[config.mk]
export PLATFORM = asap7
export DESIGN_NAME = basic_soc_trap_csr
export DESIGN_NICKNAME = d
export VERILOG_FILES = /design/src/rtl/basic_soc_trap_csr_pkg.sv /design/src/rtl/basic_soc_trap_csr.sv
export SDC_FILE = /design/constraint.sdc
export NUM_CORES = 1
export LEC_CHECK = 0
export ABC_AREA = 1
export BUFFER_PORTS_ARGS = -buffer_cell BUFx2_ASAP7_75t_R
export CAP_MARGIN = 20
export CORE_MARGIN = 0.5
export CORE_UTILIZATION = 50
export CORNER = TC
export DETAILED_ROUTE_END_ITERATION = 12
export PLACE_DENSITY_LB_ADDON = 0.1
export SLEW_MARGIN = 15
export SYNTH_ARGS = -nofsm -noshare
export SYNTH_HDL_FRONTEND = slang
export SYNTH_SLANG_ARGS = --single-unit
[constraint.sdc]
# times in ps, capacitances in fF
create_clock -name clk -period 500 [get_ports clk]
set_input_delay 100 -clock clk [delete_from_list [all_inputs] [get_ports clk]]
set_output_delay 100 -clock clk [all_outputs]
set_load 5 [all_outputs]
[src/rtl/basic_soc_trap_csr_pkg.sv]
// Shared CSR addresses, CSR operation encoding and address decode helper.
package basic_soc_trap_csr_pkg;

    localparam logic [11:0] CSR_MSTATUS   = 12'h300;
    localparam logic [11:0] CSR_MISA      = 12'h301;
    localparam logic [11:0] CSR_MIE       = 12'h304;
    localparam logic [11:0] CSR_MTVEC     = 12'h305;
    localparam logic [11:0] CSR_MSCRATCH  = 12'h340;
    localparam logic [11:0] CSR_MEPC      = 12'h341;
    localparam logic [11:0] CSR_MCAUSE    = 12'h342;
    localparam logic [11:0] CSR_MTVAL     = 12'h343;
    localparam logic [11:0] CSR_MIP       = 12'h344;
    localparam logic [11:0] CSR_MVENDORID = 12'hF11;
    localparam logic [11:0] CSR_MARCHID   = 12'hF12;
    localparam logic [11:0] CSR_MIMPID    = 12'hF13;
    localparam logic [11:0] CSR_MHARTID   = 12'hF14;

    // RV32I only: MXL=1 in the top bits, extension bit 8 (I)
    localparam logic [31:0] MISA_VALUE = 32'h4000_0100;

    // csr_op carries funct3[1:0] of the CSR instruction
    typedef enum logic [1:0] {
        CSR_OP_NONE = 2'b00,
        CSR_OP_RW   = 2'b01,
        CSR_OP_RS   = 2'b10,
        CSR_OP_RC   = 2'b11
    } csr_op_e;

    // True for every address this CSR file answers to
    function automatic logic csr_implemented(input logic [11:0] addr);
        case (addr)
            CSR_MSTATUS, CSR_MISA, CSR_MIE, CSR_MTVEC, CSR_MSCRATCH,
            CSR_MEPC, CSR_MCAUSE, CSR_MTVAL, CSR_MIP, CSR_MVENDORID,
            CSR_MARCHID, CSR_MIMPID, CSR_MHARTID: csr_implemented = 1'b1;
            default:                               csr_implemented = 1'b0;
        endcase
    endfunction

endpackage

[src/rtl/basic_soc_trap_csr.sv]
// Machine-mode CSR file plus trap entry / MRET state handling for the
// basic_soc RV32 core. Reads are combinational (pre-write value); all state
// updates happen in one clocked block with priority reset > trap > mret > write.
module basic_soc_trap_csr
    import basic_soc_trap_csr_pkg::*;
#(
    parameter int               XLEN    = 32,
    parameter logic [XLEN-1:0]  HART_ID = '0
) (
    input  logic            clk,
    input  logic            rst,
    input  logic            csr_valid,
    input  logic [1:0]      csr_op,
    input  logic [11:0]     csr_addr,
    input  logic [XLEN-1:0] csr_wdata,
    input  logic            csr_src_zero,
    output logic [XLEN-1:0] csr_rdata,
    output logic            csr_illegal,
    input  logic            trap_valid,
    input  logic [XLEN-1:0] trap_cause,
    input  logic [XLEN-1:0] trap_pc,
    input  logic [XLEN-1:0] trap_tval,
    output logic [XLEN-1:0] trap_target,
    input  logic            mret_valid,
    output logic [XLEN-1:0] mret_target
);

    logic            mstatus_mie_reg;
    logic            mstatus_mpie_reg;
    logic [XLEN-1:0] mie_reg;
    logic [XLEN-1:0] mtvec_reg;
    logic [XLEN-1:0] mscratch_reg;
    logic [XLEN-1:0] mepc_reg;
    logic [XLEN-1:0] mcause_reg;
    logic [XLEN-1:0] mtval_reg;

    logic [XLEN-1:0] mstatus_view;
    logic [XLEN-1:0] csr_wdata_next;
    logic            write_attempt;
    logic            write_en;

    // Low two bits of mtvec/mepc are hardwired zero (direct mode, aligned PC)
    localparam logic [XLEN-1:0] ALIGN_MASK = ~(XLEN'(3));

    // Assemble the visible mstatus: MPP fixed at M-mode, only MIE/MPIE live
    always_comb begin
        mstatus_view        = '0;
        mstatus_view[12:11] = 2'b11;
        mstatus_view[7]     = mstatus_mpie_reg;
        mstatus_view[3]     = mstatus_mie_reg;
    end

    // Read mux, legality check and read-modify-write value
    always_comb begin
        csr_rdata = '0;
        case (csr_addr)
            CSR_MSTATUS:  csr_rdata = mstatus_view;
            CSR_MISA:     csr_rdata = XLEN'(MISA_VALUE);
            CSR_MIE:      csr_rdata = mie_reg;
            CSR_MTVEC:    csr_rdata = mtvec_reg;
            CSR_MSCRATCH: csr_rdata = mscratch_reg;
            CSR_MEPC:     csr_rdata = mepc_reg;
            CSR_MCAUSE:   csr_rdata = mcause_reg;
            CSR_MTVAL:    csr_rdata = mtval_reg;
            CSR_MHARTID:  csr_rdata = HART_ID;
            default:      csr_rdata = '0;
        endcase

        // RS/RC with rs1=x0 / zimm=0 are pure reads and may target RO CSRs
        write_attempt = (csr_op == CSR_OP_RW) ||
                        (((csr_op == CSR_OP_RS) || (csr_op == CSR_OP_RC)) && !csr_src_zero);

        csr_illegal = csr_valid &&
                      (!csr_implemented(csr_addr) ||
                       ((csr_addr[11:10] == 2'b11) && write_attempt));

        write_en = csr_valid && write_attempt && !csr_illegal;

        case (csr_op)
            CSR_OP_RW: csr_wdata_next = csr_wdata;
            CSR_OP_RS: csr_wdata_next = csr_rdata | csr_wdata;
            CSR_OP_RC: csr_wdata_next = csr_rdata & ~csr_wdata;
            default:   csr_wdata_next = csr_rdata;
        endcase
    end

    assign trap_target = mtvec_reg & ALIGN_MASK;
    assign mret_target = mepc_reg;

    // State update: reset beats trap, trap beats mret, mret beats CSR write
    always_ff @(posedge clk) begin
        if (!rst) begin
            mstatus_mie_reg  <= 1'b0;
            mstatus_mpie_reg <= 1'b0;
            mie_reg          <= '0;
            mtvec_reg        <= '0;
            mscratch_reg     <= '0;
            mepc_reg         <= '0;
            mcause_reg       <= '0;
            mtval_reg        <= '0;
        end else if (trap_valid) begin
            // Faulting instruction never commits, so its CSR write is dropped
            mepc_reg         <= trap_pc & ALIGN_MASK;
            mcause_reg       <= trap_cause;
            mtval_reg        <= trap_tval;
            mstatus_mpie_reg <= mstatus_mie_reg;
            mstatus_mie_reg  <= 1'b0;
        end else if (mret_valid) begin
            mstatus_mie_reg  <= mstatus_mpie_reg;
            mstatus_mpie_reg <= 1'b1;
        end else if (write_en) begin
            case (csr_addr)
                CSR_MSTATUS: begin
                    mstatus_mie_reg  <= csr_wdata_next[3];
                    mstatus_mpie_reg <= csr_wdata_next[7];
                end
                CSR_MIE:      mie_reg      <= csr_wdata_next;
                CSR_MTVEC:    mtvec_reg    <= csr_wdata_next & ALIGN_MASK;
                CSR_MSCRATCH: mscratch_reg <= csr_wdata_next;
                CSR_MEPC:     mepc_reg     <= csr_wdata_next & ALIGN_MASK;
                CSR_MCAUSE:   mcause_reg   <= csr_wdata_next;
                CSR_MTVAL:    mtval_reg    <= csr_wdata_next;
                default:      ;
            endcase
        end
    end

endmodule

Word level (Yosys, flattened, before mapping)
Index checks and enable logic that the tools add are counted.
- register bits after elaboration: 190
- latch bits: 0
- bits in writable memories: 0
- bits in read-only memories: 0
- input bits: 148
- output and inout bits: 97
- logic and storage cells: 83
- memories kept: 0
- $add $sub $neg: 0
- multipliers: 0
- div/mod/pow operators: 0
- order comparisons: 0
- equality and inequality tests: 18
- shift-type cells: 0
- multiplexer cells: 22
- bitwise operators: 6
- reduce and logical (&&, ||, !) cells: 29
- operators with widths (kind ; count):
    $mux 32 ; 12
    $pmux 32 s8 ; 1
    $eq 12x10->1 const B ; 9
    $pmux 32 s3 ; 1
    $eq 12x12->1 const B ; 4
    $and 32x32->32 ; 1
    $not 32->32 ; 1
    $or 32x32->32 ; 1
    $reduce_or 13->1 ; 1
    $reduce_and 4->1 ; 3
    $reduce_bool 2->1 ; 6
    $reduce_and 3->1 ; 3
    $mux 1 ; 8
    $eq 2x2->1 const B ; 3
    $reduce_bool 3->1 ; 2
    $logic_and 1x1->1 ; 5
    $reduce_and 2->1 ; 2
    $logic_not 1->1 ; 3
    $logic_or 1x1->1 ; 3
    $not 1->1 ; 3
    $eq 2x1->1 const B ; 1
    $ne 2x2->1 const B ; 1
    $reduce_or 2->1 ; 1

Logic depth before layout (Yosys ltp)
Gate-level depths: netlist (run 1).
- depth in word-level cells: 12
- depth in mapped cells: 14
- mapped depth without buffers: 13

Worst setup path before layout (run 1)
Ideal clock, no wire load.
- path type: input port to output port
- from: input csr_addr[9]
- to: output csr_rdata[14]
- arrival time: 336.2 ps
- required time: 400.0 ps
- slack: 63.8 ps
- stages on the path: 9
- path buffers: 2
- path through: AND2x2 NAND2x1 NOR2x1 BUFx3 BUFx3 NAND3x1 OAI21x1 NOR3x1 INVx1
- cells in the longest elaborated chain, start to end: 2
- elaborated cells between the ends (all ways): 9
- those cells by class: eq/ne (8); mux (1)
- ends and longest elaborated chain (what ; RTL line ; source):
    start: declaration ; basic_soc_trap_csr.sv:14 ; input logic [11:0] csr_addr,
    $eq 12x10->1 ; basic_soc_trap_csr.sv:56 ; case (csr_addr)
    $pmux 32 s8 (*) ; basic_soc_trap_csr.sv:56 ;
    end: declaration ; basic_soc_trap_csr.sv:17 ; output logic [XLEN-1:0] csr_rdata,
Mark *: on every way between the ends. The rest lies on a longest branch, timed or not.

Final worst setup path (run 1)
- from: input csr_addr[6]
- to: output csr_rdata[25]
The elaborated chain is that of the path after synthesis.

==> results of run 1 <==
-- cell type report --
class                      count  area, um2  share of cell area, %
clock buffer                  25       5.53                   2.48
clock inverter                 7       1.04                  0.465
inverter                     274       12.1                   5.46
multi-input combinational   1103        121                   54.2
sequential                   190       55.4                   24.9
tap                          146       4.26                   1.91
tie                            4      0.175                 0.0786
timing repair buffer         292       23.4                   10.5
-- through the flow --
step           util [%]  worst slack (ps)  area, um2  instances  total power [mW]
2_1_floorplan         -              63.8        197       1679             0.632
3_3_place_gp       55.4              27.5        216       2009             0.677
3_5_place_dp       55.4              28.0        216       2009             0.678
4_1_cts            57.1              24.9        222       2041              1.08
5_1_grt            57.1              6.48        222       2041              1.10
6_report           57.1              18.3        222       2041              1.08
-- cells by family after synthesis --
family	synth area share, %
compound gates	28.2
flops	28.2
simple gates	33.2
buf+inv	10.4
other cells	0.0223
-- placed cells by master, fill, tap and decap left out, drive strengths merged, types with 14 or more instances in the layout --
cell,netlist,final
NOR2,158,158
OAI22,14,14
AOI21,245,245
NOR3,16,16
AND2,85,85
NAND3,130,130
BUF,108,317
AO21,62,62
OAI21,150,150
DFFHQN,190,190
INV,274,279
NAND2,217,217
-- layer usage --
layer / share of wire (%) / GRT usage [%] / vias to the layer above
M3: 50 / 28.9 / 871
M7: 0 / 0 / -
M2: 39 / 33.5 / 8137
M4: 9.3 / 2.71 / 159
M5: 2.0 / 2.18 / 0
M1: - / - / 5719
M6: 0 / 0 / 0
-- worst paths after layout --
| kind | from | end | slack (ps) | cells past startpoint |
|---|---|---|---|---|
| min reg2reg | mie_reg[0]$_SDFFE_PN0P_ | mie_reg[0]$_SDFFE_PN0P_ | 52 | 1 |
| min | mret_valid | mstatus_mie_reg$_SDFFE_PP0P_ | 45 | 3 |
| max reg2reg | mret_target[25]$_SDFFE_PN0P_ | mie_reg[25]$_SDFFE_PN0P_ | 247 | 7 |
| max | csr_addr[6] | csr_rdata[25] | 18 | 11 |
-- tightest hold or removal path: stages --
cell and delay, ps:
BUFx2 18, AO21x1 20, AOI21x1 8
-- power by group --
part | total [mW] | switching, mW | internal, mW
registers | 0.472 | 0.00686 | 0.465
logic | 0.190 | 0.124 | 0.0656
clock network | 0.420 | 0.182 | 0.239
==> impl.org, run 1 <==
** Critical path
- Peak per-stage delay on the critical path :: 49 ps
- Worst-path maximum fanout :: 17
- For the worst setup path, the data required time is 400 ps.
- Total buffers and inverters traversed by the critical path :: 5
- The critical path is of the primary input to primary output type.
- Crit. End Element :: primary output
- Critical path, cell by cell :: BUFx2, INVx1, NOR2x1, NAND2x1, NOR2x2, BUFx3, NAND3x1, NAND2x1, NOR3x1, INVx1, BUFx2
- Startpoint type of the worst setup path :: primary input
- Data arrival at the endpoint of the critical path :: 382 ps
- Critical path's slowest cell :: BUFx3
- Worst path top cell family by delay :: simple AND/OR/NAND/NOR gates

** Routing
- Amount of wire on M4 after detailed routing :: 459 um
- The first TritonRoute pass finished after 3 iterations.
- DRC viols :: 0
- Dividing the detail-routed wire length by the instance count gives 2.42 um.
- After detailed routing, the number of vias per cell comes to 7.29.
- Wires add up to 4.94 mm.
- Routed via count :: 14900
- Number of nets still failing antenna checks after routing :: 0
- Starting DRT DRC Count :: between 150 and 200
- Wl on M2 :: 1.92 mm
- The routed design uses 2.46 mm of M3 wire.

** Synth
- Each instance of the synthesized netlist takes up on average between 0.1 and 0.15 um2.
- Most frequent cells after synthesis :: 268 x INVx1, 245 x AOI21x1, 214 x NAND2x1
- Yosys Warn Count :: 1
- Total standard cell area after synthesis :: 196 um2
- In the synthesized netlist the dominant register cell turns out to be DFFHQNx1.
- Top cell type by total area after synthesis :: DFFHQNx1
- Count of different cell masters after synthesis :: 23
- In the post-synthesis netlist, the biggest area contributors are DFFHQNx1 28%, AOI21x1 15%, NAND3x1 11%, NAND2x1 9.5%, OAI21x1 8.9%.
- Async set-reset flop share out of synthesis :: 0%
- Total of flip-flops plus latches after synthesis :: 190
- The most common cell in the synthesized netlist is INVx1.
- Synthesis produced 1676 cells.
- Share of the synthesized area in the top cell type :: 28.2%
- Of the synthesized area, sequential elements account for 28.2%.

** Power and ir drop
- The analysis attributes to cell leakage a power of 193 nW.
- Ratio of total power to cell area :: 4860 nW/um2
- The worst-case IR drop observed on VDD is 0.00218 V.

** Floorplan
- In this run the core area contains 73 standard-cell rows.
- The initial utilization of the core area, before any placement, comes to ~50%.
- Die outline width :: roughly 21 um
- Core Box Area :: 390 um2
- Overall die area :: 433 um2
- Measured along the y axis, the die boundary spans 20.8 um.
- For this design the top-level I/O count stands at 245.

** Final layout
- Area delta synth->final :: 13.3%
- Counting the fill cells in the layout gives 2221.
- Cells with a size suffix above 1 make up 23.5% of the layout.
- Net count, final :: between 2000 and 2500
- Diodes inserted :: 0

** CTS
- TritonCTS built the clock tree.
- CTS saw 190 sinks.
- Number of H-tree branching levels :: 4
- TritonCTS created 17 clock buffers.
- Clock-pin slew was measured on the worst setup and hold paths at approximately 19 ps.
- Hold buffer count at cts :: 0
- Post-cts resize count :: 0
- Post-CTS timing repair inserted 0 buffers for setup.
- Later-pin clock latency in the skew report :: about 90 ps
- CTS placed an instance of BUFx4 at the clock tree root.
- Clk buf depth :: 2

** Global route
- Maximum number of pins on one net before global-route repair :: 67
- First-pass GRT wire length :: 7.42 mm
- The via count of the first global-routing pass is 13600.
- Global routing consumed, over all layers together, approximately 14% of the routing resources.
- Global-route congestion overflow total :: 0

** Timing
- Setup violations remaining at the end of the flow were counted as 0.
- Hold timing on the final database bottoms out at a slack of 44.9 ps.
- Unrepaired setup endpoints after global routing :: false
- Adding up every negative setup slack in the final design gives 0 ps.
- Number of hold violations in the final report :: 0
- Clock period minus worst slack :: 482 ps
- For the pin with the worst max-slew slack, the measured transition is 233 ps.
- Achievable frequency :: 2080 MHz
- Max Clock Skew :: between 7 and 8 ps
- Count of final max-slew check failures :: 0
- Relative slew slack :: 27.1%
- Ratio of final minimum period to clock period :: 96.3%

** Placed design
- Final HPWL from detailed placement :: 3.67 mm
- The congestion estimate from routability-driven global placement came to 0.564.
- Number of port buffers :: 238

** Run status
- Run status :: completed

** Run
- Number of maximum-capacitance violations :: 0

** Worst hold path
- Worst Hold Class :: primary input to flip-flop
Power figures use the tool's default switching activity.
==> inputs of run 2 (changes only) <==
--- a/config.mk
+++ b/config.mk
@@ -11,6 +11,7 @@
 export CORE_MARGIN = 0.5
 export CORE_UTILIZATION = 50
 export CORNER = TC
+export CTS_BUF_LIST = BUFx16f_ASAP7_75t_R
 export DETAILED_ROUTE_END_ITERATION = 12
 export PLACE_DENSITY_LB_ADDON = 0.1
 export SLEW_MARGIN = 15
==> run 2 against run 1 <==
Compared with the run above: register-to-register slack about the same; sequential share of layout area decreased by 0.13 points; sequential power about the same; wire length about the same; count of clock-buffer cells in the layout decreased by 5; non-clock buffer count unchanged; critical path depth unchanged; final cell count unchanged; clock power increased by 15%; via count decreased by 0.59%; sequential cell count unchanged; total power increased by 6.0%.
==> impl.org, run 2 (synthesis results as in run 1) <==
** Timing
- The timing-limited maximum frequency came to 2080 MHz (+0.41%).
- The total negative setup slack came to 0 ps (unchanged).
- The actual slew at the worst max-slew pin came to 231 ps (-2.55 ps).
- The share of the clock period used by the worst path after layout is 96.0% (-0.39 points).
- Setup Viol. Count Final :: 0 (unchanged)
- Count of final max-slew check failures :: 0 (unchanged)
- The normalized max-slew margin is 27.9% (+0.80 points).
- Setup repair after global routing left no endpoint under its margin.
- Max Clock Skew :: 7.67 ps (+0.598 ps)
- Clock period minus worst slack :: 480 ps (-1.95 ps)
- Number of hold violations in the final report :: 0 (unchanged)

** Critical path
- Worst-path maximum fanout :: 17 (unchanged)
- Cell depth of the worst flop-to-flop path :: 7 (unchanged)
- The worst register-to-register path ends at mtvec_reg[25]$_SDFFE_PN0P_.
- The flop-to-flop setup slack is 247 ps (about the same).
- Tracing the worst setup path back leads to its startpoint at csr_addr[6].
- Required time reported for the critical path endpoint :: 400 ps (about the same)
- The worst setup path is launched from a primary input.
- The signal arrival time at the worst endpoint came to 380 ps (-2 ps).
- Worst setup path endpoint :: csr_rdata[25]
- The setup path with the least slack is of type primary input to primary output.
- The startpoint identified for the worst register-to-register timing path is mret_target[25]$_SDFFE_PN0P_.
- The worst setup path is captured at a primary output.

** Final layout
- Relative to the synthesized area, the layout overhead comes to 13.9%.
- Share of final-layout standard cells stronger than drive strength 1 :: 23.5% (unchanged)
- The library cell used most frequently in the layout, excluding fill and tap cells, is INVx1.
- In the layout the commonest cells are 266 x INVx1, 245 x AOI21x1, 236 x BUFx2, 214 x NAND2x1, 190 x DFFHQNx1.
- The antenna diode count was 0 (unchanged).
- The number of nets in the final layout came to 2030 (unchanged).
- Filler-free cell count of the finished design :: 2041 (unchanged)

** Routing
- DRC viols :: 0 (unchanged)
- Number of nets still failing antenna checks after routing :: 0 (unchanged)
- Final wirelength :: 4.94 mm (about the same)
- The via total after detailed routing came to 14800 (-0.59%).
- The total length of routed M3 wires was 2.44 mm (-0.65%).
- The routed length per placed instance was 2.42 um (about the same).
- The M2 wire length was 1.90 mm (-0.94%).
- The first-pass iteration count of the detailed router is 3 (unchanged).
- Via count normalized by instance count :: 7.25 (-0.59%)
- The first-iteration detailed-routing DRC count was 139 (-7.9%).
- Amount of wire on M4 after detailed routing :: 486 um (+5.9%)

** Global route
- Global-route congestion overflow total :: 0 (unchanged)
- The via count of the first global-routing pass came to 13600 (+0.052%).
- First-pass GRT wire length :: 7.42 mm (about the same)
- Maximum number of pins on one net before global-route repair :: 67 (unchanged)
- The global router's overall resource usage is 13.9% (about the same).

** Floorplan
- The standard-cell row count came to 73 (unchanged).
- The full die area was 433 um2 (unchanged).
- Die outline width :: 20.8 um (unchanged)
- The number of placed I/O pins is 245 (unchanged).
- Floorplan die height :: 20.8 um (unchanged)
- The starting utilization of the core area was 50.4% (unchanged).
- Core Box Area :: 390 um2 (unchanged)

** Power and ir drop
- The leakage power summed over all cells came to 195 nW (+1.1%).
- The power density normalized to cell area is 5130 nW/um2 (+5.4%).
- The peak ir drop on the vdd network was 0.00369 V (+69%).

** CTS
- The number of buffers added to fix hold violations after cts came to 0 (unchanged).
- Clk buf depth :: 2 (unchanged)
- CTS root buffer :: BUFx16f
- The post-CTS resize count is 0 (unchanged).
- Inserted Clock Buffers :: 17 (unchanged)
- The H-tree depth reported by CTS was 4 (unchanged).
- Clock Sinks :: 190 (unchanged)
- TritonCTS built the clock tree.
- The insertion delay of the later-clocked pin in the worst-skew pair was 63 ps (-27 ps).
- The clock-pin slew reported for the worst setup and hold paths after clock tree synthesis was 14 ps (-5 ps).
- Post-CTS setup buffers :: 0 (unchanged)

** Placed design
- Number of port buffers :: 238 (unchanged)
- The weighted congestion at the end of routability-driven global placement is 0.564 (unchanged).
- Number of cells after detailed placement :: 2009 (unchanged)
- Final HPWL from detailed placement :: 3.67 mm (unchanged)

** Run
- The number of maximum-capacitance constraint violations came to 0 (unchanged).

** Run status
- Run status :: completed

** Worst hold path
- Worst Hold Class :: flip-flop to flip-flop
[run 2: cell count changes in the layout (fill, tap and decap cells not counted), sizes merged]
cell | previous run | this run
BUF | 317 | 312
INV | 279 | 284
[run 2: per-layer routing]
metal | part of all wire (%) | GRT usage (%) | up-vias
M7 | 0 | 0 | -
M6 | 0 | 0 | 0
M5 | 2.0 | 2.25 | 2
M4 | 9.8 | 2.74 | 151
M3 | 50 | 28.8 | 888
M2 | 39 | 33.6 | 8038
M1 | - | - | 5719
[run 2: worst min-delay path by stage]
stage | from | end | slack [ps] | depth (start not counted)
floorplan | mie_reg[0]$_SDFFE_PN0P_ | mie_reg[0]$_SDFFE_PN0P_ | 51 | 1
global placement | mie_reg[0]$_SDFFE_PN0P_ | mie_reg[0]$_SDFFE_PN0P_ | 53 | 1
detailed placement | mie_reg[0]$_SDFFE_PN0P_ | mie_reg[0]$_SDFFE_PN0P_ | 53 | 1
CTS | mie_reg[0]$_SDFFE_PN0P_ | mie_reg[0]$_SDFFE_PN0P_ | 53 | 1
global route | mscratch_reg[18]$_SDFFE_PN0P_ | mscratch_reg[18]$_SDFFE_PN0P_ | 54 | 1
finish | mie_reg[0]$_SDFFE_PN0P_ | mie_reg[0]$_SDFFE_PN0P_ | 53 | 1
[run 2: worst max-delay path, cell delays in order]
cell     delay (ps)
BUFx2            19
INVx1            16
NOR2x1           14
NAND2x1          17
NOR2x2           26
BUFx3            51
NAND3x1          41
NAND2x1          18
NOR3x1           22
INVx1            11
BUFx2            28
[run 2: where the power goes]
part / total [mW] / switching [mW] / internal (mW)
clock network: 0.482 / 0.199 / 0.282
logic: 0.190 / 0.124 / 0.0655
registers: 0.475 / 0.00688 / 0.468
total: 1.15 / 0.331 / 0.816
[run 2: layout make-up]
cell class | instances | area [um2]
fillers | 2205 | 166
multi-input cells | 1103 | 121
flip-flops and latches | 190 | 55.4
repair buffers | 292 | 23.4
inverters | 274 | 12.1
clock buffers | 20 | 6.42
well taps | 146 | 4.26
clock inverters | 12 | 1.33
tie cells | 4 | 0.175
[run 2: metrics by stage]
stage | cell area (um2) | worst slack, ps | total power [mW] | utilization [%] | hold slack, ps
after CTS | 224 | 27.6 | 1.15 | 57.4 | 53.0
after detailed placement | 216 | 28.0 | 0.678 | 55.4 | 53.0
after global routing | 224 | 7.63 | 1.17 | 57.4 | 54.1
after global placement | 216 | 27.5 | 0.677 | 55.4 | 52.5
after floorplan | 197 | 63.8 | 0.632 | - | 51.4
final | 224 | 20.2 | 1.15 | 57.4 | 52.5
==> inputs of run 3 (changes only) <==
--- a/config.mk
+++ b/config.mk
@@ -8,8 +8,10 @@
 export ABC_AREA = 1
 export BUFFER_PORTS_ARGS = -buffer_cell BUFx2_ASAP7_75t_R
 export CAP_MARGIN = 20
+export CELL_PAD_IN_SITES_DETAIL_PLACEMENT = 1
+export CELL_PAD_IN_SITES_GLOBAL_PLACEMENT = 2
 export CORE_MARGIN = 0.5
-export CORE_UTILIZATION = 50
+export CORE_UTILIZATION = 37
 export CORNER = TC
 export CTS_BUF_LIST = BUFx16f_ASAP7_75t_R
 export DETAILED_ROUTE_END_ITERATION = 12
==> run 3 against run 2 <==
Compared with the run above: non-clock buffer count increased by 8; clock power shrank 1%; setup slack lost 2.0 ps; sequential share of layout area fell by 0.11 points; final cell count is 1.6% higher; via count decreased by 0.39%; critical path depth up 2; first-iteration DRC count up 7.9%; total power fell by 0.23%; global-route usage shrank 2.1 points; die area grew 33%; count of clock-buffer cells in the layout is the same; critical path type unchanged; critical endpoint is now csr_rdata[22]; largest cell class unchanged; largest power group is now registers.
==> impl.org, run 3 (synthesis results as in run 1) <==
** Final layout
- The library cell used most frequently in the layout, excluding fill and tap cells, is INVx1.
- Area delta synth->final :: 14.4%
- The proportion of layout cells with a drive suffix above 1 came to 23.8% (+0.27 points).
- Fin util :: 42.7% (-15 points)
- Most frequent cells in the layout :: 267 x INVx1, 245 x AOI21x1, 236 x BUFx2, 214 x NAND2x1, 190 x DFFHQNx1
- Net count, final :: 2038 (+0.39%)
- Final design area excluding fillers :: 225 um2 (+0.46%)
- Diodes inserted :: 0 (unchanged)
- The final cell count without fillers is 2073 (+1.6%).

** CTS
- The clock-pin slew reported for the worst setup and hold paths after clock tree synthesis came to 13 ps (about the same).
- Clock Sinks :: 190 (unchanged)
- Clk buf depth :: 2 (unchanged)
- The post-CTS setup buffer count is 0 (unchanged).
- Later-pin clock latency in the skew report :: 66 ps (+2 ps)
- CTS root buffer :: BUFx16f
- The H-tree depth reported by CTS is 4 (unchanged).
- Inserted Clock Buffers :: 17 (unchanged)
- The number of buffers added to fix hold violations after cts is 0 (unchanged).
- TritonCTS clock tree :: built

** Floorplan
- Core Box Area :: 527 um2 (+35%)
- The number of placed I/O pins is 245 (unchanged).
- The standard-cell row count is 85 (+16%).
- The full die area was 578 um2 (+33%).
- The die extent in y is 24.0 um (+15%).
- Initial Utilization :: 37.3% (-13 points)
- Die outline width :: 24.0 um (+15%)

** Timing
- The clock period minus final worst setup slack came to 482 ps (+2.03 ps).
- The total negative setup slack was 0 ps (unchanged).
- Unrepaired setup endpoints after global routing :: false
- Post-route worst hold slack :: 52.7 ps (+0.170 ps)
- Count of final max-slew check failures :: 0 (unchanged)
- Setup Viol. Count Final :: 0 (unchanged)
- The share of the clock period used by the worst path after layout came to 96.4% (+0.41 points).
- The timing-limited maximum frequency came to 2080 MHz (-0.42%).
- Slew at the pin with the worst max-slew slack :: 199 ps (-31.7 ps)
- Number of hold violations in the final report :: 0 (unchanged)
- Relative slew slack :: 37.8% (+9.9 points)
- The worst clock skew is 7.42 ps (-0.249 ps).

** Power and ir drop
- Clk network pwr share :: 41.6% (-0.4 points)
- Internal power consumption :: 0.816 mW (about the same)
- The fraction of power spent switching nets is 28.7% (-0.13 points).
- The peak ir drop on the vdd network is 0.00215 V (-42%).
- Switching component of the power :: 0.328 mW (-0.68%)
- Reg power frac :: 41.6% (+0.2 points)
- The share of total power in combinational logic is 16.8% (+0.2 points).
- Leakage power figure :: 196 nW (+0.80%)
- Ratio of total power to cell area :: 5090 nW/um2 (-0.69%)

** Critical path
- Worst path top cell family by delay :: simple AND/OR/NAND/NOR gates
- Launch point of the critical path :: csr_addr[6]
- The depth of the worst register-to-register path is 7 (unchanged).
- Reg2Reg Capture Point :: mtvec_reg[26]$_SDFFE_PN0P_
- STA classifies the critical path endpoint as a primary output.
- The flop-to-flop setup slack was 236 ps (-11 ps).
- Worst-path maximum fanout :: 12 (-5)
- Traced cell by cell, the critical path runs through BUFx2, INVx1, NOR2x1, NAND2x1, NOR2x2, NAND2x1, INVx1, BUFx3, NAND2x1, NAND3x1, NOR2x1, INVx1, BUFx2.
- Total buffers and inverters traversed by the critical path :: 6 (+1)
- The critical path ends at csr_rdata[22].
- Required time reported for the critical path endpoint :: 400 ps (about the same)
- Path type of the worst setup path :: primary input to primary output
- Stages on the worst setup path :: 13 (+2)
- Data arrival at the endpoint of the critical path :: 382 ps (+2 ps)
- Peak per-stage delay on the critical path :: 35 ps (-16 ps)
- Start of the worst register-to-register path :: mret_target[26]$_SDFFE_PN0P_
- Startpoint type of the worst setup path :: primary input
- Critical path's slowest cell :: BUFx3

** Run status
- Run status :: completed

** Global route
- First-pass GRT wire length :: 8.28 mm (+12%)
- Maximum number of pins on one net before global-route repair :: 61 (-9.0%)
- Global-route congestion overflow total :: 0 (unchanged)
- The global router's overall resource usage is 11.9% (-2.1 points).
- Vias in the first global route :: 14200 (+4.6%)

** Placed design
- The number of placed cells counting well taps is 2041 (+1.6%).
- Final Wtd Congestion :: 0.543 (-3.7%)
- The area after detailed placement came to 217 um2 (+0.73%).
- Number of port buffers :: 238 (unchanged)
- Final HPWL from detailed placement :: 4.24 mm (+16%)

** Routing
- Routed via count :: 14700 (-0.39%)
- The first-pass iteration count of the detailed router was 3 (unchanged).
- Via count normalized by instance count :: 7.11 (-1.9%)
- The wire length reported by the detailed router came to 5.57 mm (+13%).
- Number of nets still failing antenna checks after routing :: 0 (unchanged)
- The first-iteration detailed-routing DRC count is 150 (+7.9%).
- DR WL/cell :: 2.69 um (+11%)
- The number of design rule violations left after detail routing is 0 (unchanged).

** Run
- Number of maximum-capacitance violations :: 0 (unchanged)

** Worst hold path
- In this run the worst hold path is classified as flip-flop to flip-flop.
[run 3: power groups by stage]
stage | combinational, mW | sequential (mW) | clock [mW]
3_5_place_dp | 0.194 | 0.489 | 0
5_1_grt | 0.203 | 0.476 | 0.497
2_1_floorplan | 0.145 | 0.487 | 0
4_1_cts | 0.194 | 0.477 | 0.481
3_3_place_gp | 0.192 | 0.489 | 0
6_report | 0.192 | 0.476 | 0.475
[run 3: worst register-to-register path: stages, from the launching register on]
cell and delay (ps):
DFFHQNx1 48, INVx1 25, NAND3x1 23, NAND2x1 23, NOR3x1 24, OAI21x1 45
INVx1 39, AOI21x1 17
[run 3: timing repair]
action / CTS / global route
hold endpoints to repair: 0 / 0
setup endpoints to repair: 0 / 2
gates resized for setup: 0 / 1
[run 3: worst min-delay path by stage]
stage	start	endpoint	slack (ps)	cells past startpoint
3_5_place_dp	mie_reg[1]$_SDFFE_PN0P_	mie_reg[1]$_SDFFE_PN0P_	53	1
5_1_grt	mtvec_reg[22]$_SDFFE_PN0P_	mtvec_reg[22]$_SDFFE_PN0P_	54	1
2_1_floorplan	mie_reg[0]$_SDFFE_PN0P_	mie_reg[0]$_SDFFE_PN0P_	51	1
3_3_place_gp	mscratch_reg[24]$_SDFFE_PN0P_	mscratch_reg[24]$_SDFFE_PN0P_	53	1
6_report	mie_reg[22]$_SDFFE_PN0P_	mie_reg[22]$_SDFFE_PN0P_	53	1
4_1_cts	mie_reg[1]$_SDFFE_PN0P_	mie_reg[1]$_SDFFE_PN0P_	53	1
[run 3: cell type report]
type                       count  area (um2)
fill                        3507         302
multi-input combinational   1103         121
sequential                   190        55.4
timing repair buffer         300        24.3
inverter                     274        12.2
clock buffer                  20        6.42
tap                          170        4.96
clock inverter                12       0.773
tie                            4       0.175
[run 3: per-layer routing]
metal | vias to the layer above | routed length [um] | global-route usage [%]
M1 | 5735 | - | -
M5 | 0 | 122 | 2.33
M4 | 161 | 314 | 2.92
M7 | - | 0 | 0
M3 | 599 | 2790 | 24.6
M2 | 8246 | 2340 | 27.5
M6 | 0 | 0 | 0
[run 3: metrics by stage]
stage / setup WS (ps) / total power [mW]
global route: 3.85 / 1.18
floorplan: 63.8 / 0.632
global placement: 9.99 / 0.681
finish: 18.2 / 1.14
detailed placement: 5.34 / 0.682
CTS: 14.2 / 1.15
